File: config.mk
export PLATFORM = ihp-sg13g2
export DESIGN_NAME = core_gen2
export DESIGN_NICKNAME = d
export VERILOG_FILES = /design/src/rtl/core_gen2.sv
export SDC_FILE = /design/constraint.sdc
export NUM_CORES = 1
export LEC_CHECK = 0
export BUFFER_PORTS_ARGS = -buffer_cell sg13g2_buf_2
export CORE_MARGIN = 20
export CORE_UTILIZATION = 61
export DETAILED_ROUTE_END_ITERATION = 7
export PLACE_DENSITY = 0.82
export SYNTH_ARGS = -nofsm -noshare
export SYNTH_HDL_FRONTEND = slang
export SYNTH_SLANG_ARGS = --single-unit
File: constraint.sdc
create_clock -name CLK -period 1.82 [get_ports CLK]
set_input_delay 0.182 -clock CLK [delete_from_list [all_inputs] [get_ports CLK]]
set_output_delay 0.182 -clock CLK [all_outputs]
set_load 0.05 [all_outputs]
File: src/rtl/core_gen2.sv
// rtl/core_gen2.sv - parametrised accumulator core with carry, SUB/SHR and stalling I/O handshakes
//
// Executes one instruction per cycle. The instruction comes from an external PROM that is addressed by PC.
// Instruction format: {op[3:0], field[FIELD_W-1:0]}.
// Ports:
//   CLK, RST             clock (rising edge) and synchronous active-high reset
//   PC                   registered instruction address to the PROM
//   INSTR                current instruction, combinationally valid for PC
//   IN_DATA/IN_VALID     input port; IN_READY is high while an IN instruction is waiting
//   OUT_DATA/OUT_VALID   output port; OUT_DATA always shows ACC, OUT_VALID is high during OUT
//   OUT_READY            sink acceptance for OUT
module core_gen2 #(
  parameter int DATA_W  = 4,
  parameter int PC_W    = 7,
  parameter int REG_N   = 8,
  parameter int FIELD_W = 8
) (
  input  logic                 CLK,
  input  logic                 RST,
  output logic [PC_W-1:0]      PC,
  input  logic [FIELD_W+3:0]   INSTR,
  input  logic [DATA_W-1:0]    IN_DATA,
  input  logic                 IN_VALID,
  output logic                 IN_READY,
  output logic [DATA_W-1:0]    OUT_DATA,
  output logic                 OUT_VALID,
  input  logic                 OUT_READY
);

  localparam int REG_W = $clog2(REG_N);
  localparam logic [PC_W-1:0] PC_ONE = PC_W'(1);

  typedef enum logic [3:0] {
    OP_NOP  = 4'h0, OP_LDI = 4'h1, OP_LD  = 4'h2, OP_ST  = 4'h3,
    OP_ADD  = 4'h4, OP_ADDI = 4'h5, OP_SUB = 4'h6, OP_AND = 4'h7,
    OP_OR   = 4'h8, OP_XOR = 4'h9, OP_SHR = 4'hA, OP_IN  = 4'hB,
    OP_OUT  = 4'hC, OP_BRZ = 4'hD, OP_BRC = 4'hE, OP_JMP = 4'hF
  } op_t;

  logic [DATA_W-1:0] acc;
  logic              carry;
  logic [DATA_W-1:0] regs [REG_N];

  op_t               op;
  logic [FIELD_W-1:0] field;
  logic [DATA_W-1:0] imm;
  logic [PC_W-1:0]   tgt;
  logic [REG_W-1:0]  r_idx;
  logic [DATA_W-1:0] rd;

  logic [PC_W-1:0]   pc_nxt;
  logic [DATA_W-1:0] acc_nxt;
  logic              c_nxt;
  logic              reg_we;

  // Field bits above the widest decoded slice are don't-care.
  logic              unused_field;

  assign op     = op_t'(INSTR[FIELD_W+3:FIELD_W]);
  assign field  = INSTR[FIELD_W-1:0];
  assign imm    = field[DATA_W-1:0];
  assign tgt    = field[PC_W-1:0];
  assign r_idx  = field[REG_W-1:0];
  assign rd     = regs[r_idx];
  assign unused_field = &{1'b0, field};

  assign IN_READY  = !RST && (op == OP_IN);
  assign OUT_VALID = !RST && (op == OP_OUT);
  assign OUT_DATA  = acc;

  always_comb begin
    pc_nxt  = PC + PC_ONE;
    acc_nxt = acc;
    c_nxt   = carry;
    reg_we  = 1'b0;
    unique case (op)
      OP_NOP:  ;
      OP_LDI:  acc_nxt = imm;
      OP_LD:   acc_nxt = rd;
      OP_ST:   reg_we  = 1'b1;
      OP_ADD:  {c_nxt, acc_nxt} = {1'b0, acc} + {1'b0, rd};
      OP_ADDI: {c_nxt, acc_nxt} = {1'b0, acc} + {1'b0, imm};
      OP_SUB: begin
        acc_nxt = acc - rd;
        c_nxt   = (rd > acc);
      end
      OP_AND:  acc_nxt = acc & rd;
      OP_OR:   acc_nxt = acc | rd;
      OP_XOR:  acc_nxt = acc ^ rd;
      OP_SHR: begin
        acc_nxt = acc >> 1;
        c_nxt   = acc[0];
      end
      // I/O stalls hold PC until the handshake completes.
      OP_IN: begin
        if (IN_VALID) acc_nxt = IN_DATA;
        else          pc_nxt  = PC;
      end
      OP_OUT: begin
        if (!OUT_READY) pc_nxt = PC;
      end
      // Branch conditions look at ACC/C as left by the previous instruction.
      OP_BRZ:  if (acc == '0) pc_nxt = tgt;
      OP_BRC:  if (carry)     pc_nxt = tgt;
      OP_JMP:  pc_nxt = tgt;
      default: ;
    endcase
  end

  always_ff @(posedge CLK) begin
    if (RST) begin
      PC    <= '0;
      acc   <= '0;
      carry <= 1'b0;
      for (int i = 0; i < REG_N; i++) regs[i] <= '0;
    end else begin
      PC    <= pc_nxt;
      acc   <= acc_nxt;
      carry <= c_nxt;
      if (reg_we) regs[r_idx] <= acc;
    end
  end

endmodule
==> impl_metrics.yaml, run 1 <==
run_status:
  status: "finished, final reports clean"
floorplanning:
  die_area_mm2: 0.0198
  io_pins: 33
  n_tap_cell: 0
  coreArea_mm2: 0.00948
  initial_core_util_pct: 65.3
  row_count: 25
  fp.dieH_um: 141
  die_x_um: 141
timing:
  setup_viol: 0
  timing.fmax_mhz: 658
  finalCriticalPeriod_ns: 1.52
  worst_slew_pin_slew_ns: 0.351
  slew_headroom_pct: 86.0
  rsz0062_at_grt: "no"
  finalMaxSlewViolations: 0
  period_share_pct: 83.5
  drv_fanout: 0
  finalSetupTns_ns: 0
  fin_skew_ns: 0.0103
  hold_ws_ns: 0.147
  hold_viol_final: 0
placed_design:
  io_buffers: 31
  hpwl_um: 9590
  gp_congestion: 0.481
yosys:
  synth_ff_type: "dfrbpq_1"
  yosysTopAreaCellShare_pct: 34.8
  avgSynthCellArea_um2: 14.4
  ys_warn_count: 1
  synth_cells: 430
  ys_top_cells_by_area: "dfrbpq_1 35%, o21ai_1 9.2%, nand2_1 7.2%"
  synth_top_area_cell: "dfrbpq_1"
  syn_area_mm2: 0.00619
  ys_types: 39
  ys_ff_latch: 44
  synth_common_cells: "63 x o21ai_1, 61 x nand2_1, 44 x dfrbpq_1"
  yosys.cell_count.top_type: "o21ai_1"
  synth.yosys.seq_area_share_pct: 34.8
clock_network:
  numCtsBuffers: 9
  cts_buffer_depth: 2
  worstSkewPairLatency_ns: 0.24
  post-cts-setup-buffers: 0
  cts_tree: "done"
  clock-root-buffer: "buf_4"
  path_clk_slew_ns: 0.05
  htreeDepth: 3
  clock_sinks: 44
  cts.repair.resized: 0
  cts_hold_buf: 0
layout:
  multiInputGateArea_mm2: 0.00344
  fill_cells: 482
  regArea_mm2: 0.00216
  area_delta_synth_final_pct: 9.09
  nNetsFinal: 543
  layout-drive-gt1-share_pct: 12.0
  n_antenna_cell: 0
  post-route-util_pct: 71.2
worst_setup_path:
  path_max_fanout: 7
  start_kind: "register"
  required_ns: 1.93
  critPathKind: "reg2reg"
  cp-end-kind: "register"
  crit_arrival_ns: 1.63
drt:
  drt-total-wl_um: 12000
  ant_nets: 0
  firstDrtPassIters: 5
  viasPerCell: 6.31
  drt_iter0_markers: 306
  drc: 0
  routedWlPerCell_um: 22.8
  vias: 3314
power:
  p_leak_uw: 0.199
  power.density_cell_area_mw_per_mm2: 309
  vdd_drop_max_mv: 5.47
  total_power_uw: 2080
grt:
  antenna_found_initial: 0
  grt_pass1_vias: 3209
  grt_max_degree: 9
  grt_overflow: 0
  grt_pass1_wl_um: 19300
  grt_usage_pct: 8.57
min_path:
  hold_path.class: "in2reg"
job:
  drv_cap: 0
-- stage by stage --
step | instance area [um2] | setup slack (ns) | cells
after detailed placement | 6600 | 0.0732 | 512
after floorplan | 6500 | 0.379 | 473
final | 6750 | 0.300 | 525
after global routing | 6750 | 0.200 | 525
after CTS | 6750 | 0.310 | 525
after global placement | 6600 | 0.0882 | 512
-- cells by family after synthesis --
| family | share of synthesized area [%] |
|---|---|
| buf+inv | 9.39 |
| mux | 5.75 |
| flops | 34.8 |
| compound gates | 18.7 |
| xor+xnor | 2.11 |
| other cells | 0.117 |
| simple gates | 29.1 |
-- layer usage --
layer	routed length, um	track usage, %	vias up	share of wire (%)
Metal3	5150	13.1	162	43
Metal2	5990	21.7	1480	50
Metal4	827	0.596	2	6.9
Metal5	12	0	-	0.10
Metal1	-	-	1670	-
-- layout by cell type, fill, tap and decap left out --
master / instances
a21o_1: 5
a21oi_1: 19
a21oi_2: 3
a221oi_1: 10
a22oi_1: 15
and2_1: 15
and3_1: 3
buf_1: 41
buf_2: 31
buf_4: 9
buf_8: 1
dfrbpq_1: 44
inv_1: 14
inv_2: 3
mux2_1: 7
mux4_1: 6
nand2_1: 61
nand2_2: 2
nand2b_1: 42
nand2b_2: 1
nand3_1: 8
nand3b_1: 4
nand4_1: 1
nor2_1: 26
nor2_2: 4
nor2b_1: 8
nor2b_2: 1
nor3_1: 9
nor3_2: 6
nor4_1: 3
nor4_2: 2
o21ai_1: 63
or2_1: 3
or4_1: 2
tiehi: 44
xnor2_1: 7
xor2_1: 2
-- final timing paths --
check	start	endpoint	slack, ns	cells after the start
setup reg to reg	regs[1][2]	OUT_DATA[3]	0.30	9
hold / removal	RST	OUT_DATA[3]	0.15	2
hold reg to reg	regs[3][0]	regs[3][0]	0.30	2
setup / recovery	regs[1][2]	OUT_DATA[3]	0.30	9
-- report_power, final --
group | internal [uW] | total (uW) | switching, uW
Clock | 188 | 412 | 224
Combinational | 123 | 325 | 201
Sequential | 1330 | 1350 | 16.0
-- state kept, by name (all words and copies together), names as in the netlist --
name and count:
regs 32, PC 7, OUT_DATA 4, carry 1
-- worst max-delay path, stage by stage (launching register included) --
cell and delay, ns:
dfrbpq_1 0.20, mux4_1 0.18, mux2_1 0.20, buf_1 0.15, nand2_1 0.10, o21ai_1 0.09
nor4_2 0.07, nor4_2 0.21, o21ai_1 0.09, a221oi_1 0.11
-- layout make-up --
class	count	share of cell area, %
Clock buffer	9	1.94
Clock inverter	4	0.323
Inverter	13	1.13
Multi-Input combinational cell	338	51.0
Sequential cell	44	31.9
Tie cell	44	4.73
Timing Repair Buffer	73	8.92
Power figures use the tool's default switching activity.
==> run 2: changes to the inputs <==
Settings changed: CORE_UTILIZATION 61 to 55, PLACE_DENSITY 0.82 to 0.78.
Clock period 1.82 ns to 1.25 ns, I/O delays scaled along.
==> run 2 against run 1 <==
The flow now finishes with violations (negative setup slack). Largest power group unchanged. Design area increased by 12%. Final cell count increased by 17%. Clock-buffer cell count increased by 2. Combinational power increased by 66%. Largest cell class unchanged. Sequential share of layout area decreased by 3.3 points. Flip-flop and latch count unchanged.
==> impl_metrics.yaml, run 2 (synthesized netlist as in run 1, its figures left out) <==
floorplanning:
  row_count: 27
  n_tap_cell: 0
  io_pins: 33
  fp.dieH_um: 146
  die_x_um: 146
  coreArea_mm2: 0.0108
  die_area_mm2: 0.0213
  initial_core_util_pct: 57.4
drt:
  drt_iter0_markers: 296
  wl_metal4_um: 955
  drt-metal2-wl_um: 7340
  viasPerCell: 5.99
  routedWlPerCell_um: 22.4
  drt-total-wl_um: 13700
  drc: 0
  firstDrtPassIters: 5
  vias: 3664
  ant_nets: 0
  wl_metal3_um: 5410
grt:
  antenna_found_initial: 0
  grt_max_degree: 9
  grt_overflow: 0
  grt_pass1_wl_um: 21700
  grt_usage_pct: 8.75
  grt_pass1_vias: 3490
timing:
  timing.fmax_mhz: 682
  setup_viol: 4
  rsz0062_at_grt: "yes"
  slew_headroom_pct: 89.1
  hold_viol_final: 0
  hold_ws_ns: 0.0618
  drv_fanout: 0
  finalCriticalPeriod_ns: 1.47
  worst_slew_pin_slew_ns: 0.273
  finalMaxSlewViolations: 0
  fin_skew_ns: 0.00694
  period_share_pct: 117
  final.setup.worst_slack_ns: -0.216
power:
  p_leak_uw: 0.237
  power.density_cell_area_mw_per_mm2: 414
  vdd_drop_max_mv: 7.80
worst_setup_path:
  start_kind: "register"
  cp-end-kind: "register"
  crit_chain: "mux4_1, mux2_2, nand2b_1, a21oi_1, a21oi_2, nor4_2, o21ai_1, a221oi_1"
  critPathKind: "reg2reg"
  slowest_delay_ns: 0.20
  required_ns: 1.35
  crit_arrival_ns: 1.56
  path_buf_inv: 0
  path_max_fanout: 7
  crit_slowest_cell: "dfrbpq_2"
  cp_top_family: "compound AO/OA/AOI/OAI gates"
clock_network:
  cts_tree: "done"
  worstSkewPairLatency_ns: 0.24
  clock-root-buffer: "buf_4"
  cts_buffer_depth: 2
  numCtsBuffers: 9
  htreeDepth: 3
  path_clk_slew_ns: 0.05
  clock_sinks: 44
layout:
  largest_register: "regs"
  area_delta_synth_final_pct: 22.7
  nNetsFinal: 628
  layout-drive-gt1-share_pct: 17.6
  fill_cells: 545
  mostFrequentLayoutCells: "109 x buf_1, 63 x o21ai_1, 61 x nand2_1"
  n_antenna_cell: 0
  layout_commonest_cell: "buf_1"
  largest_reg_flops: 32
job:
  drv_cap: 0
run_status:
  violations: "negative setup slack"
  status: "finished, violations left"
placed_design:
  io_buffers: 31
  preCtsSetupSlack_ns: -0.338
  hpwl_um: 10900
  gp_congestion: 0.526
min_path:
  hold_path.class: "in2reg"
[run 2: changes by cell type in the layout (fill, tap and decap cells not counted), sizes merged]
cell and delta:
buf +87
[run 2: final timing paths]
path,start,to,slack (ns),depth (start not counted)
worst max register to register,regs[1][2],OUT_DATA[3],-0.22,8
worst min register to register,regs[3][3],regs[3][3],0.31,2
worst min-delay path,RST,PC[0],0.06,2
worst max-delay path,regs[1][2],OUT_DATA[3],-0.22,8
[run 2: per-stage QoR]
step / cell area (um2) / TNS (ns) / util [%] / total power, uW / instances
4_1_cts: 7490 / -0.522 / 69.5 / 3130 / 608
6_report: 7590 / -0.591 / 70.4 / 3140 / 612
3_3_place_gp: 7300 / -1.98 / 67.7 / 2500 / 593
2_1_floorplan: 6540 / -0.136 / - / 2360 / 473
3_5_place_dp: 7300 / -2.51 / 67.7 / 2510 / 593
5_1_grt: 7590 / -0.902 / 70.4 / 3250 / 612
[run 2: area by class of cell]
| cell class | instances | area, um2 | share of cell area, % |
|---|---|---|---|
| multi-input cells | 338 | 3500 | 46.2 |
| tie cells | 44 | 319 | 4.21 |
| flip-flops and latches | 44 | 2180 | 28.7 |
| clock buffers | 11 | 145 | 1.91 |
| inverters | 13 | 79.8 | 1.05 |
| clock inverters | 4 | 21.8 | 0.287 |
| repair buffers | 158 | 1350 | 17.7 |
[run 2: layer usage]
| layer | vias to the layer above | track usage (%) | share of wire (%) |
|---|---|---|---|
| Metal1 | 1847 | - | - |
| Metal2 | 1653 | 24.1 | 54 |
| Metal3 | 164 | 12.1 | 39 |
| Metal4 | 0 | 0.323 | 7.0 |
| Metal5 | - | 0 | 0 |
[run 2: repair_timing]
item,4_1_cts,5_1_grt
pin swaps,4,14
endpoints found under the hold margin,0,0
setup endpoints to repair,5,10
hold buffers,0,0
gates resized for setup,12,17
cloned,0,0
setup buffers,0,4
[run 2: report_power, final]
group	switching [uW]	internal, uW
sequential	24.2	1940
clock	342	292
combinational	316	223
total	681	2460
==> run 3: changes to the inputs <==
Settings changed: GPL_ROUTABILITY_DRIVEN from default to 0, MAX_ROUTING_LAYER from default to Metal4, RECOVER_POWER from default to 50.
==> run 3 against run 2 <==
The run still ends with negative setup slack unresolved. Clock power down 2%. Critical path depth unchanged. Design area is 1.1% lower. Flip-flop and latch count stayed put. Hold slack improved by 0.0032 ns. Clock-buffer cell count unchanged. Fmax barely moved. Total power is 0.78% lower. Final cell count did not move. Largest power group unchanged.
==> impl_metrics.yaml, run 3 (synthesized netlist as in run 1, its figures left out) <==
floorplanning:
  io_pins: 33
  row_count: 27
  fp.dieH_um: 146
  n_tap_cell: 0
  die_x_um: 146
  initial_core_util_pct: 57.4
  coreArea_mm2: 0.0108
  die_area_mm2: 0.0213
timing:
  finalSetupTns_ns: -0.561
  fin_skew_ns: 0.00562
  worst_slew_pin_slew_ns: 0.265
  hold_viol_final: 0
  finalCriticalPeriod_ns: 1.47
  finalMaxSlewViolations: 0
  setup_viol: 4
  period_share_pct: 117
  final.setup.worst_slack_ns: -0.218
  drv_fanout: 0
  timing.fmax_mhz: 681
  slew_headroom_pct: 89.4
  rsz0062_at_grt: "yes"
grt:
  grt_overflow: 0
  grt_max_degree: 9
  grt_pass1_vias: 3525
  grt_pass1_wl_um: 21700
  grt_usage_pct: 12.2
  antenna_found_initial: 0
worst_setup_path:
  crit_chain: "mux4_1, mux2_2, nand2b_1, a21oi_1, a21oi_2, nor4_2, o21ai_1, a221oi_1"
  cp-end-kind: "register"
  r2r_slack_ns: -0.22
  slowest_delay_ns: 0.20
  start_kind: "register"
  crit_arrival_ns: 1.56
  path_buf_inv: 0
  path_max_fanout: 7
  critPathKind: "reg2reg"
  cp_top_family: "compound AO/OA/AOI/OAI gates"
  crit_slowest_cell: "dfrbpq_2"
  required_ns: 1.34
job:
  drv_cap: 0
layout:
  layout-drive-gt1-share_pct: 14.7
  nNetsFinal: 628
  fill_cells: 557
  largest_register: "regs"
  layout_commonest_cell: "buf_1"
  area_delta_synth_final_pct: 21.3
  regArea_mm2: 0.00218
  mostFrequentLayoutCells: "123 x buf_1, 63 x o21ai_1, 61 x nand2_1"
  n_antenna_cell: 0
  largest_reg_flops: 32
  post-route-util_pct: 69.7
  multiInputGateArea_mm2: 0.00347
clock_network:
  worstSkewPairLatency_ns: 0.24
  clock-root-buffer: "buf_4"
  cts_tree: "done"
  clock_sinks: 44
  path_clk_slew_ns: 0.05
  numCtsBuffers: 9
  htreeDepth: 3
  cts_buffer_depth: 2
drt:
  ant_nets: 0
  drc: 0
  firstDrtPassIters: 4
  drt-total-wl_um: 13700
  vias: 3634
  drt_iter0_markers: 333
  routedWlPerCell_um: 22.3
  viasPerCell: 5.94
power:
  p_leak_uw: 0.239
  power.density_cell_area_mw_per_mm2: 415
  vdd_drop_max_mv: 7.70
run_status:
  status: "finished, violations left"
  violations: "negative setup slack"
min_path:
  hold_path.class: "in2reg"
placed_design:
  hpwl_um: 10900
  io_buffers: 31
==> run 3: cell types whose count changed in the layout (fill, tap and decap cells not counted) <==
| cell | delta |
|---|---|
| nor3_1 | +4 |
| buf_1 | +14 |
| nor3_2 | -4 |
| buf_2 | -12 |
| buf_8 | -2 |
==> run 3: worst paths after layout <==
kind	from	endpoint	depth (start not counted)
worst max-delay path	regs[1][2]	OUT_DATA[3]	8
worst min-delay path	RST	PC[0]	2
worst max register to register	regs[1][2]	OUT_DATA[3]	8
worst min register to register	regs[3][3]	regs[3][3]	2
==> run 3: cell type report <==
cell class,count,area share [%]
multi-input combinational,338,46.3
sequential,44,29.0
clock inverter,4,0.290
timing repair buffer,158,17.2
tie,44,4.25
inverter,13,1.06
clock buffer,11,1.93
==> run 3: per-stage QoR <==
stage          total power [uW]  instance area (um2)  setup WS [ns]  hold slack [ns]  cells
2_1_floorplan              2360                 6540         -0.108            0.275    473
3_3_place_gp               2500                 7300         -0.307            0.293    593
3_5_place_dp               2510                 7300         -0.338            0.300    593
4_1_cts                    3130                 7490         -0.203           0.0583    608
5_1_grt                    3240                 7510         -0.319           0.0541    612
6_report                   3120                 7510         -0.218           0.0650    612
==> run 3: metal layers <==
layer	routed length (um)	vias up	global-route usage [%]
Metal1	-	1842	-
Metal2	7010	1603	24.2
Metal3	5380	189	12.0
Metal4	1270	0	0.323
Metal5	0	-	-
==> run 3: report_power, final <==
| part | internal (uW) | total, uW | switching, uW |
|---|---|---|---|
| clock network | 292 | 624 | 331 |
| logic | 213 | 526 | 312 |
| registers | 1940 | 1970 | 22.6 |
| total | 2450 | 3120 | 666 |
==> run 3: timing repair <==
| item | CTS | global route |
|---|---|---|
| pin swaps | 4 | 11 |
| gates resized for setup | 12 | 15 |
| setup endpoints to repair | 5 | 9 |
| hold buffers | 0 | 0 |
| setup buffers | 0 | 4 |
